[config.mk]
export PLATFORM = asap7
export DESIGN_NAME = speed_sample_scheduler
export DESIGN_NICKNAME = d
export VERILOG_FILES = /design/src/rtl/speed_pkg.sv /design/src/rtl/speed_sample_scheduler_period_tick_gen.sv /design/src/rtl/speed_sample_scheduler.sv
export SDC_FILE = /design/constraint.sdc
export NUM_CORES = 1
export LEC_CHECK = 0
export ABC_AREA = 1
export BUFFER_PORTS_ARGS = -buffer_cell BUFx2_ASAP7_75t_R
export CAP_MARGIN = 0
export CORE_ASPECT_RATIO = 1.1
export CORE_MARGIN = 1
export CORE_UTILIZATION = 61
export CORNER = BC
export DETAILED_ROUTE_END_ITERATION = 10
export PLACE_DENSITY = 0.91
export SYNTH_ARGS = -nofsm -noshare
export SYNTH_HDL_FRONTEND = slang
export SYNTH_SLANG_ARGS = --single-unit
[constraint.sdc]
# times in ps, capacitances in fF
create_clock -name clk -period 365 [get_ports clk]
set_input_delay 36.5 -clock clk [delete_from_list [all_inputs] [get_ports clk]]
set_output_delay 36.5 -clock clk [all_outputs]
set_load 1 [all_outputs]
[src/rtl/speed_pkg.sv]
// Shared types and helpers for the speed sample scheduler.
// The saturate helper is only referenced when SPEED_SAT_EN is defined.
package speed_pkg;

    typedef enum logic [1:0] {
        IDLE = 2'd0,
        CALC = 2'd1,
        EMIT = 2'd2
    } state_t;

    localparam int ANGLE_W_DEFAULT = 32;

    // Clamp arithmetic runs at a fixed wide width so any ANGLE_W up to 63 fits.
    localparam int WIDE_W = 64;

    typedef logic signed [ANGLE_W_DEFAULT-1:0] omega_t;

    typedef struct packed {
        logic                     sat;
        logic signed [WIDE_W-1:0] value;
    } sat_result_t;

    function automatic sat_result_t saturate(
        input logic signed [WIDE_W-1:0] value,
        input logic signed [WIDE_W-1:0] limit
    );
        sat_result_t r;
        r.sat   = 1'b0;
        r.value = value;
        if (value > limit) begin
            r.sat   = 1'b1;
            r.value = limit;
        end else if (value < -limit) begin
            r.sat   = 1'b1;
            r.value = -limit;
        end
        return r;
    endfunction

endpackage

[src/rtl/speed_sample_scheduler_period_tick_gen.sv]
// Free-running sample-period timer: one-cycle tick every PERIOD cycles while enabled.
// Dropping enable clears the count so the next period starts fresh.
module period_tick_gen #(
    parameter int PERIOD = 1048576
) (
    input  logic clk,
    input  logic reset,
    input  logic enable,
    output logic tick
);

    localparam int                CNT_W = (PERIOD > 1) ? $clog2(PERIOD) : 1;
    localparam logic [CNT_W-1:0] LAST  = CNT_W'(PERIOD - 1);

    logic [CNT_W-1:0] count;

    always_ff @(posedge clk) begin
        if (reset || !enable) begin
            count <= '0;
        end else if (count == LAST) begin
            count <= '0;
        end else begin
            count <= count + CNT_W'(1);
        end
    end

    assign tick = enable && (count == LAST);

endmodule

[src/rtl/speed_sample_scheduler.sv]
// Time-shares one angle-difference datapath across N_CH channels and streams per-channel speed.
// Optional magnitude clamp on each delta when SPEED_SAT_EN is defined.
//
// state | meaning
// IDLE  | waiting for a sample tick (first tick after reset only primes prev)
// CALC  | compute delta for channel ch into the output register
// EMIT  | hold beat until omega_ready, then advance channel or finish round
module speed_sample_scheduler
    import speed_pkg::*;
#(
    parameter int N_CH      = 4,
    parameter int ANGLE_W   = ANGLE_W_DEFAULT,
    parameter int PERIOD    = 1048576,
    parameter int SAT_LIMIT = 2**20,
    localparam int CH_W     = (N_CH > 1) ? $clog2(N_CH) : 1
) (
    input  logic                    clk,
    input  logic                    reset,
    input  logic                    enable,
    input  logic [N_CH*ANGLE_W-1:0] angle_flat,
    output logic [ANGLE_W-1:0]      omega_data,
    output logic [CH_W-1:0]         omega_ch,
    output logic                    omega_valid,
    input  logic                    omega_ready,
    output logic                    omega_sat,
    output logic                    busy,
    output logic                    overrun,
    input  logic                    overrun_clr
);

    if (N_CH < 1) begin : g_nch_check
        $error("N_CH must be at least 1");
    end
    if (PERIOD < 2*N_CH + 2) begin : g_period_check
        $error("PERIOD must be at least 2*N_CH+2 so a round finishes before the next tick");
    end
    if (SAT_LIMIT < 1) begin : g_sat_check
        $error("SAT_LIMIT must be positive");
    end

    state_t             state_q, state_d;
    logic [CH_W-1:0]    ch_q;
    logic               primed_q;
    logic [ANGLE_W-1:0] snap_q  [N_CH];
    logic [ANGLE_W-1:0] prev_q  [N_CH];
    logic [ANGLE_W-1:0] angle_k [N_CH];

    logic               tick;
    logic               do_prime;
    logic               do_snap;
    logic               do_calc;
    logic               do_accept;
    logic               last_ch;
    logic [ANGLE_W-1:0] delta;
    logic [ANGLE_W-1:0] omega_d;
    logic               sat_d;

    period_tick_gen #(
        .PERIOD (PERIOD)
    ) u_tick (
        .clk    (clk),
        .reset  (reset),
        .enable (enable),
        .tick   (tick)
    );

    always_comb begin
        for (int k = 0; k < N_CH; k++) begin
            angle_k[k] = angle_flat[k*ANGLE_W +: ANGLE_W];
        end
    end

    assign last_ch = (ch_q == CH_W'(N_CH - 1));
    assign delta   = snap_q[ch_q] - prev_q[ch_q];

`ifdef SPEED_SAT_EN
    sat_result_t sat_res;

    assign sat_res = saturate(WIDE_W'(signed'(delta)), WIDE_W'(SAT_LIMIT));
    assign omega_d = sat_res.value[ANGLE_W-1:0];
    assign sat_d   = sat_res.sat;
`else
    assign omega_d = delta;
    assign sat_d   = 1'b0;
`endif

    always_ff @(posedge clk) begin
        if (reset) begin
            state_q <= IDLE;
        end else begin
            state_q <= state_d;
        end
    end

    always_comb begin
        state_d   = state_q;
        do_prime  = 1'b0;
        do_snap   = 1'b0;
        do_calc   = 1'b0;
        do_accept = 1'b0;
        case (state_q)
            IDLE: begin
                if (tick) begin
                    if (primed_q) begin
                        do_snap = 1'b1;
                        state_d = CALC;
                    end else begin
                        do_prime = 1'b1;
                    end
                end
            end
            CALC: begin
                do_calc = 1'b1;
                state_d = EMIT;
            end
            EMIT: begin
                if (omega_valid && omega_ready) begin
                    do_accept = 1'b1;
                    state_d   = last_ch ? IDLE : CALC;
                end
            end
            default: state_d = IDLE;
        endcase
    end

    // A tick that lands mid-round is dropped; only the sticky flag records it.
    always_ff @(posedge clk) begin
        if (reset) begin
            ch_q        <= '0;
            primed_q    <= 1'b0;
            omega_data  <= '0;
            omega_ch    <= '0;
            omega_valid <= 1'b0;
            omega_sat   <= 1'b0;
            overrun     <= 1'b0;
            for (int k = 0; k < N_CH; k++) begin
                snap_q[k] <= '0;
                prev_q[k] <= '0;
            end
        end else begin
            if (do_prime) begin
                primed_q <= 1'b1;
                for (int k = 0; k < N_CH; k++) begin
                    prev_q[k] <= angle_k[k];
                end
            end
            if (do_snap) begin
                ch_q <= '0;
                for (int k = 0; k < N_CH; k++) begin
                    snap_q[k] <= angle_k[k];
                end
            end
            if (do_calc) begin
                omega_data   <= omega_d;
                omega_sat    <= sat_d;
                omega_ch     <= ch_q;
                omega_valid  <= 1'b1;
                prev_q[ch_q] <= snap_q[ch_q];
            end
            if (do_accept) begin
                omega_valid <= 1'b0;
                if (!last_ch) begin
                    ch_q <= ch_q + CH_W'(1);
                end
            end
            if (tick && (state_q != IDLE)) begin
                overrun <= 1'b1;
            end else if (overrun_clr) begin
                overrun <= 1'b0;
            end
        end
    end

    assign busy = (state_q != IDLE);

endmodule
[asap7_excerpts/config.mk]
# From asap7/config.mk (excerpt)
# A value set with ?= is a default, which the design's own settings replace.
export DONT_USE_CELLS          = *x1p*_ASAP7* *xp*_ASAP7*
export DONT_USE_CELLS          += SDF* ICG*
export IO_PLACER_H             ?= M4
export IO_PLACER_V             ?= M5
export MIN_ROUTING_LAYER       ?= M2
export MIN_CLK_ROUTING_LAYER   ?= M4
export MAX_ROUTING_LAYER       ?= M7
[asap7_excerpts/tech.lef]
# From asap7/lef/asap7_tech_1x_201209.lef (excerpt)
LAYER M2
  TYPE ROUTING ;
  DIRECTION HORIZONTAL ;
  WIDTH 0.018 ;
  PITCH 0.045 0.036 ;
END M2
LAYER M3
  TYPE ROUTING ;
  DIRECTION VERTICAL ;
  PITCH 0.036 ;
  WIDTH 0.018 ;
END M3
LAYER M4
  TYPE ROUTING ;
  DIRECTION HORIZONTAL ;
  PITCH 0.048 ;
  WIDTH 0.024 ;
END M4
LAYER M5
  TYPE ROUTING ;
  DIRECTION VERTICAL ;
  PITCH 0.048 ;
  WIDTH 0.024 ;
END M5
LAYER M6
  TYPE ROUTING ;
  DIRECTION HORIZONTAL ;
  PITCH 0.064 ;
  WIDTH 0.032 ;
END M6
LAYER M7
  TYPE ROUTING ;
  DIRECTION VERTICAL ;
  PITCH 0.064 ;
  WIDTH 0.032 ;
  TYPE ROUTING ;
  DIRECTION VERTICAL ;
END M7
# From asap7/lef/asap7sc7p5t_28_R_1x_220121a.lef (excerpt)
SITE asap7sc7p5t
  CLASS CORE ;
  SIZE 0.054 BY 0.270 ;
END asap7sc7p5t
[asap7_excerpts/setRC.tcl]
# From asap7/setRC.tcl (excerpt)
# kohm/um and fF/um, for estimates until the routed wires are extracted.
set_layer_rc -layer M2 -resistance 4.62311E-02 -capacitance 1.84542E-01
set_layer_rc -layer M3 -resistance 3.63251E-02 -capacitance 1.53955E-01
set_layer_rc -layer M4 -resistance 2.03083E-02 -capacitance 1.89434E-01
set_layer_rc -layer M5 -resistance 1.93005E-02 -capacitance 1.71593E-01
set_layer_rc -layer M6 -resistance 1.18619E-02 -capacitance 1.76146E-01
set_layer_rc -layer M7 -resistance 1.25311E-02 -capacitance 1.47030E-01
set_wire_rc -signal -resistance 3.23151E-02 -capacitance 1.73323E-01
set_wire_rc -clock -resistance 5.13971E-02 -capacitance 1.44549E-01
[asap7_excerpts/cells.lib]
/* Excerpt of the cell library that the flow read, with its values unchanged. Cells: for some kinds
   of gate, the type with the most total area after synthesis. Some cells of the worst setup path
   after synthesis are included. Some of that path's arcs have their delay table, with only the
   index points near the path's slews and loads. Of an arc's conditions, only those that set its
   delay on the path are kept. Further tables are examples, with their first few index points only.
   Units and nominal conditions, the same in each file, are given once. Everything else is left out.
   */
/* asap7/lib/NLDM/asap7sc7p5t_AO_RVT_FF_nldm_211120.lib.gz */
library (asap7sc7p5t_AO_RVT_FF_nldm_211120) {
  delay_model : table_lookup;
  capacitive_load_unit (1,ff);
  leakage_power_unit : "1pW";
  time_unit : "1ps";
  voltage_unit : "1V";
  nom_temperature : 0;
  nom_voltage : 0.77;
  operating_conditions (PVT_0P77V_0C) {
    process : 1;
    temperature : 0;
    voltage : 0.77;
  }
  lu_table_template (delay_template_7x7_x1) {
    variable_1 : input_net_transition;
    variable_2 : total_output_net_capacitance;
  }
  cell (AO21x1_ASAP7_75t_R) {
    area : 0.08748;
    leakage_power () {
      value : 82.0151;
    }
    pin (Y) {
      direction : output;
      function : "(A1 * A2) + (B)";
    }
    pin (A1) {
      direction : input;
      capacitance : 0.620008;
    }
    pin (A2) {
      direction : input;
      capacitance : 0.634173;
    }
    pin (B) {
      direction : input;
      capacitance : 0.634463;
    }
  }
  cell (AOI21x1_ASAP7_75t_R) {
    area : 0.11664;
    pin (Y) {
      direction : output;
      function : "(!A1 * !B) + (!A2 * !B)";
      timing () {
        related_pin : "B";
        timing_sense : negative_unate;
        timing_type : combinational;
        when : "(A1 * !A2)";
        cell_rise (delay_template_7x7_x1) {
          index_1 ("20, 40, 80");
          index_2 ("0.36, 0.72, 1.44");
          values ( \
            "10.1169, 11.4443, 13.8547", \
            "12.9424, 14.6526, 17.8209", \
            "16.785, 19.029, 23.0274" \
          );
        }
      }
    }
    pin (A1) {
      direction : input;
      capacitance : 1.23979;
    }
    pin (A2) {
      direction : input;
      capacitance : 1.08977;
    }
    pin (B) {
      direction : input;
      capacitance : 1.24162;
    }
  }
}
/* asap7/lib/NLDM/asap7sc7p5t_INVBUF_RVT_FF_nldm_220122.lib.gz */
library (asap7sc7p5t_INVBUF_RVT_FF_nldm_211120) {
  lu_table_template (delay_template_7x7_x1) {
    variable_1 : input_net_transition;
    variable_2 : total_output_net_capacitance;
  }
  cell (BUFx4f_ASAP7_75t_R) {
    area : 0.11664;
    pin (Y) {
      direction : output;
      function : "A";
      timing () {
        related_pin : "A";
        timing_sense : positive_unate;
        timing_type : combinational;
        cell_fall (delay_template_7x7_x1) {
          index_1 ("10, 20, 40");
          index_2 ("5.76, 11.52, 23.04");
          values ( \
            "16.6978, 20.4654, 27.4395", \
            "19.7144, 23.497, 30.4303", \
            "24.4244, 28.3201, 35.3996" \
          );
        }
      }
    }
    pin (A) {
      direction : input;
      capacitance : 1.08995;
    }
  }
}
/* asap7/lib/NLDM/asap7sc7p5t_OA_RVT_FF_nldm_211120.lib.gz */
library (asap7sc7p5t_OA_RVT_FF_nldm_211120) {
  cell (OAI21x1_ASAP7_75t_R) {
    area : 0.11664;
    leakage_power () {
      value : 91.5746;
    }
    pin (Y) {
      direction : output;
      function : "(!A1 * !A2) + (!B)";
    }
    pin (A1) {
      direction : input;
      capacitance : 1.23921;
    }
    pin (A2) {
      direction : input;
      capacitance : 1.07892;
    }
    pin (B) {
      direction : input;
      capacitance : 1.37889;
    }
  }
}
/* asap7/lib/NLDM/asap7sc7p5t_SIMPLE_RVT_FF_nldm_211120.lib.gz */
library (asap7sc7p5t_SIMPLE_RVT_FF_nldm_250407) {
  lu_table_template (delay_template_7x7) {
    variable_1 : input_net_transition;
    variable_2 : total_output_net_capacitance;
  }
  power_lut_template (power_template_7x7) {
    variable_1 : input_transition_time;
    variable_2 : total_output_net_capacitance;
  }
  cell (FAx1_ASAP7_75t_R) {
    area : 0.20412;
    pin (CON) {
      direction : output;
      function : "(!A * !B) + (!A * !CI) + (!B * !CI)";
      timing () {
        related_pin : "A";
        timing_sense : negative_unate;
        timing_type : combinational;
        when : "(!B * CI)";
        cell_fall (delay_template_7x7) {
          index_1 ("20, 40");
          index_2 ("1.44, 2.88, 5.76");
          values ( \
            "17.4043, 23.3177, 35.0709", \
            "20.5431, 27.0434, 39.0475" \
          );
        }
      }
    }
    pin (SN) {
      direction : output;
      function : "(A * B * !CI) + (A * !B * CI) + (!A * B * CI) + (!A * !B * !CI)";
    }
    pin (A) {
      direction : input;
      capacitance : 2.04328;
    }
    pin (B) {
      direction : input;
      capacitance : 2.24198;
    }
    pin (CI) {
      direction : input;
      capacitance : 1.65129;
    }
  }
  cell (NAND2x1_ASAP7_75t_R) {
    area : 0.08748;
    pin (Y) {
      direction : output;
      function : "(!A) + (!B)";
      timing () {
        related_pin : "B";
        timing_sense : negative_unate;
        timing_type : combinational;
        cell_fall (delay_template_7x7) {
          index_1 ("10, 20, 40");
          index_2 ("0.72, 1.44, 2.88");
          values ( \
            "6.2146, 8.04685, 11.0664", \
            "7.52647, 9.95867, 13.8238", \
            "9.01385, 12.2779, 17.3905" \
          );
        }
      }
    }
    pin (A) {
      direction : input;
      capacitance : 1.07898;
    }
    pin (B) {
      direction : input;
      capacitance : 1.08055;
    }
  }
  cell (NOR2x1_ASAP7_75t_R) {
    area : 0.08748;
    cell_leakage_power : 45.8729;
    leakage_power () {
      value : 45.8729;
    }
    pin (Y) {
      direction : output;
      function : "(!A * !B)";
      timing () {
        related_pin : "B";
        timing_sense : negative_unate;
        timing_type : combinational;
        cell_fall (delay_template_7x7) {
          index_1 ("20, 40");
          index_2 ("0.72, 1.44, 2.88, 5.76");
          values ( \
            "8.81029, 11.4265, 15.6103, 22.5113", \
            "11.1162, 14.5169, 20.0074, 28.5541" \
          );
        }
      }
      internal_power () {
        related_pin : "B";
        rise_power (power_template_7x7) {
          index_1 ("5, 10");
          index_2 ("0.72, 1.44");
          values ( \
            "0.582777, 0.596245", \
            "0.567803, 0.578972" \
          );
        }
      }
    }
    pin (A) {
      direction : input;
      capacitance : 1.08944;
    }
    pin (B) {
      direction : input;
      capacitance : 1.10419;
    }
  }
}
/* asap7/lib/NLDM/asap7sc7p5t_SEQ_RVT_FF_nldm_220123.lib */
library (asap7sc7p5t_SEQ_RVT_FF_nldm_220123) {
  power_lut_template (passive_power_template_7x1) {
    variable_1 : input_transition_time;
  }
  cell (DFFHQNx1_ASAP7_75t_R) {
    area : 0.2916;
    leakage_power () {
      value : 150.698;
    }
    pin (QN) {
      direction : output;
      function : "IQN";
    }
    pin (CLK) {
      direction : input;
      capacitance : 0.52201;
      internal_power () {
        when : "(!D * !QN)";
        fall_power (passive_power_template_7x1) {
          index_1 ("5, 10, 20");
          values ( \
            "0.729938, 0.724046, 0.718802" \
          );
        }
      }
    }
    pin (D) {
      direction : input;
      capacitance : 0.62135;
    }
    ff (IQN,IQNN) {
      clocked_on : "CLK";
      next_state : "!D";
    }
  }
}
[The excerpt's cells in the synthesized netlist]
Instances and area
  DFFHQNx1: count 317, area of all instances 92.437 sq um
  NOR2x1: count 352, area of all instances 30.793 sq um
  AO21x1: count 270, area of all instances 23.620 sq um
  OAI21x1: count 190, area of all instances 22.162 sq um
  AOI21x1: count 100, area of all instances 11.664 sq um
  NAND2x1: count 131, area of all instances 11.460 sq um
  BUFx4f: count 7, area of all instances 0.816 sq um
  FAx1: count 1, area of all instances 0.204 sq um
  other types (33): count 954, area of all instances 83.121 sq um
  all cells: count 2322, area of all instances 276.276 sq um

[Slew, load and delay along the worst setup path after synthesis]
No wires, ideal clock.
Launch
  path kind: reg-to-reg
  clock arrival at the launching flip-flop: 0.0 ps
Arcs
  DFFHQNx1: pins CLK to QN, edges rise to fall, slew at the input 0.0 ps, load capacitance 2.41 fF, arc delay 38.2 ps
  BUFx4f: pins A to Y, edges fall to fall, slew at the input 22.3 ps, load capacitance 10.07 fF, arc delay 23.1 ps
  BUFx5: pins A to Y, edges fall to fall, slew at the input 16.1 ps, load capacitance 13.50 fF, arc delay 26.4 ps
  BUFx4f: pins A to Y, edges fall to fall, slew at the input 18.5 ps, load capacitance 13.50 fF, arc delay 24.2 ps
  AOI21x1: pins B to Y, edges fall to rise, slew at the input 20.2 ps, load capacitance 1.05 fF, arc delay 12.6 ps
  NOR2x1: pins A to Y, edges rise to fall, slew at the input 15.0 ps, load capacitance 3.10 fF, arc delay 15.8 ps
  NOR2x1: pins B to Y, edges fall to rise, slew at the input 20.7 ps, load capacitance 3.13 fF, arc delay 17.2 ps
  FAx1: pins A to CON, edges rise to fall, slew at the input 23.9 ps, load capacitance 2.06 fF, arc delay 20.6 ps
  INVx1: pins A to Y, edges fall to rise, slew at the input 31.4 ps, load capacitance 2.32 fF, arc delay 17.0 ps
  AOI21x1: pins B to Y, edges rise to fall, slew at the input 21.3 ps, load capacitance 1.09 fF, arc delay 9.4 ps
  AOI21x1: pins A2 to Y, edges fall to rise, slew at the input 14.0 ps, load capacitance 3.26 fF, arc delay 16.3 ps
  NOR2x1: pins B to Y, edges rise to fall, slew at the input 25.0 ps, load capacitance 1.91 fF, arc delay 13.7 ps
  OAI21x1: pins A1 to Y, edges fall to rise, slew at the input 16.2 ps, load capacitance 3.86 fF, arc delay 19.2 ps
  OAI21x1: pins A2 to Y, edges rise to fall, slew at the input 29.0 ps, load capacitance 1.77 fF, arc delay 12.0 ps
  INVx1: pins A to Y, edges fall to rise, slew at the input 15.5 ps, load capacitance 1.08 fF, arc delay 9.0 ps
  NAND2x1: pins B to Y, edges rise to fall, slew at the input 10.9 ps, load capacitance 1.24 fF, arc delay 7.7 ps
  AOI21x1: pins A1 to Y, edges fall to rise, slew at the input 9.7 ps, load capacitance 0.62 fF, arc delay 7.7 ps
End of the path
  data arrival time: 290.1 ps
  required time: 349.8 ps
  path slack: 59.7 ps

==> metrics.txt <==
Seq/Total Area, Yosys=33.5%; M4 layer wire length in the routed design=996 um; Tightest Hold Check Type=in -> reg; synthesized net count=2456; I/O pin count=171; Residual DRC=0; fraction of layout cells with a size suffix above 1=28.3%; Worst-path clk slew=19 ps; number of global-route vias before repair=20621; Die W=22.3 um; CP Capture Type=flip-flop; Setup WS pre-CTS=28.4 ps; post-synthesis cell area=276 um2; WL per Instance=2.46 um; worst-path fanout max=63; Max Fclk=2900 MHz; Hold Vio Cnt, Final=3; remaining global-route overflow=0; critical path launch point type=flip-flop; Num CTS Buffers=17; total negative slack=0 ps; Max Slew Vio Count=0; design area=315 um2; status=finished, violations left; starting DRC count in detailed routing=442; Via density=7.52; Combinational Power Share=9.7%; nets=2840; total number of vias=21655; GPL Wtd Cong=0.608; Lkg Pwr=215 nW; CP Data Required Time=427 ps; worst setup margin=20.0 ps; Site Rows=82; CTS Sinks=317; Net Switching=0.000637 W; average cell area after synthesis=0.119 um2; post-CTS setup buffer count=0; final hold slack=-0.635 ps; Ys Warns=1; worst-case clock skew=10.6 ps; M2 wire length=2090 um; Worst-Margin Slew=149 ps; largest net degree at the start of global routing=64; crit path kind=reg -> reg; first-pass iteration count of the detailed router=5; die area=542 um2; Yosys cell types=41; filler instances=1825; Area growth syn-to-layout=14.0%; max cap viols=0; sw frac=24.2%; Tcrit/Tclk final=94.5%; Internal=0.00199 W; worst path arrival time=407 ps; Reg power frac=50.9%; Root Driver=BUFx8; port bufs=169; DP HPWL=4750 um; Max clock buf depth=3; failing checks=negative hold slack; effective utilization at floorplan=61.6%; highest-count cells in the layout ignoring fill and taps=430 x BUFx2, 396 x INVx1, 351 x NOR2x1, 315 x DFFHQNx1, 269 x AO21x1; clock latency on the worst-skew pair=73 ps; peak supply drop=6200 uV; drt total wl=7080 um; routed wl M3=3730 um; number of synthesized register bits=317; Tmin final=345 ps; diode count=0; Synth Instances=2322; commonest non-fill, non-tap cell in the layout=BUFx2; Pwr per Cell Area=8350 nW/um2; Post-DP Area=289 um2; core area=448 um2; power share of the clock group=39.4%; ANT nets after route=0; first-pass GRT wire length=10900 um; CTS tree=built; RSZ-0062 raised after global routing=no; Die Ht=24.3 um; Rel. slew slack=53.4%; H-tree depth=1; final setup fails=0; total track usage=15.5%
synthesized netlist by cell type, drive strengths merged:
library cell / number / area, um2
DFFHQN: 317 / 92.4
AO221: 2 / 0.292
NAND3: 12 / 1.92
NAND2: 148 / 13.9
AO22: 2 / 0.262
OR4: 1 / 0.102
FA: 1 / 0.204
TIELO: 1 / 0.0437
AND5: 1 / 0.117
XNOR2: 9 / 1.44
OR5: 1 / 0.117
OAI22: 128 / 18.7
OA21: 24 / 2.45
INV: 401 / 17.6
AND3: 12 / 1.17
NOR2: 359 / 31.8
AND2: 141 / 12.3
AOI21: 100 / 11.7
AND4: 1 / 0.102
BUF: 123 / 11.8
OR2: 6 / 0.525
AOI22: 15 / 2.19
AOI221: 1 / 0.204
AO211: 1 / 0.233
NOR3: 13 / 2.08
AO21: 270 / 23.6
XOR2: 40 / 6.52
OA211: 2 / 0.233
OAI21: 190 / 22.2
sequential cells by signal, indices dropped and copies added, names as in the netlist:
signal and flops:
omega_valid 1, primed_q 1, snap_q 128, state_q 2, omega_data 32, prev_q 128, overrun 1, omega_ch 2
ch_q 2, u_tick.count 20
cell type report:
class / instances / area, um2 / share of cell area [%]
Sequential cell: 317 / 92.5 / 29.4
Clock inverter: 6 / 0.656 / 0.208
Clock buffer: 24 / 6.78 / 2.15
Multi-Input combinational cell: 1480 / 154 / 49.0
Tie cell: 1 / 0.0437 / 0.0139
Tap cell: 164 / 4.78 / 1.52
Timing Repair Buffer: 488 / 38.2 / 12.1
Inverter: 401 / 17.7 / 5.60
routing by layer:
| layer | up-vias | track usage [%] |
|---|---|---|
| M7 | - | 0 |
| M6 | 0 | 0 |
| M5 | 2 | 3.71 |
| M4 | 269 | 3.35 |
| M3 | 1850 | 35.3 |
| M2 | 11392 | 32.4 |
| M1 | 8142 | - |
power by group through the flow:
stage          registers (W)  logic (W)  clock network, W
2_1_floorplan        0.00139   0.000112                 0
3_3_place_gp         0.00139   0.000186                 0
3_5_place_dp         0.00139   0.000188                 0
4_1_cts              0.00134   0.000250           0.00103
5_1_grt              0.00134   0.000263           0.00106
6_report             0.00134   0.000254           0.00104
timing repair:
action,CTS,global route
hold endpoints to repair,259,1
hold buffers,259,1
endpoints found under the setup margin,0,0
resized for setup,0,0
worst paths after layout:
| check | slack (ps) | from | to | cells past startpoint |
|---|---|---|---|---|
| max reg2reg | 20 | u_tick.count[0] | prev_q[1][22] | 11 |
| min reg2reg | 34 | prev_q[1][0] | prev_q[1][0] | 1 |
| max | 20 | u_tick.count[0] | prev_q[1][22] | 11 |
| min | -0.6 | angle_flat[4] | snap_q[0][4] | 5 |
cell families after synthesis:
group	Yosys count	share of synthesized area, %
other cells	1	0.0158
buf+inv	524	10.7
simple gates	695	23.2
flops	317	33.5
xor+xnor	49	2.88
compound gates	735	29.7
fa+ha+maj	1	0.0739
critical path, cell delays in order, from the launching register on:
cell	delay, ps
DFFHQNx1	48
NOR2x2	17
AND3x1	23
AND3x1	25
AND3x4	26
NAND2x1	15
NOR2x1	19
NAND2x1	25
NOR2x2	16
BUFx6f	23
AO21x1	38
AO21x1	16
metrics by stage:
stage	util [%]	instances	total power (W)
2_1_floorplan	-	2322	0.00150
3_3_place_gp	64.4	2591	0.00157
3_5_place_dp	64.4	2591	0.00158
4_1_cts	70.3	2880	0.00262
5_1_grt	70.3	2881	0.00266
6_report	70.3	2881	0.00263
Note: power is estimated with default switching activity, not from simulation.
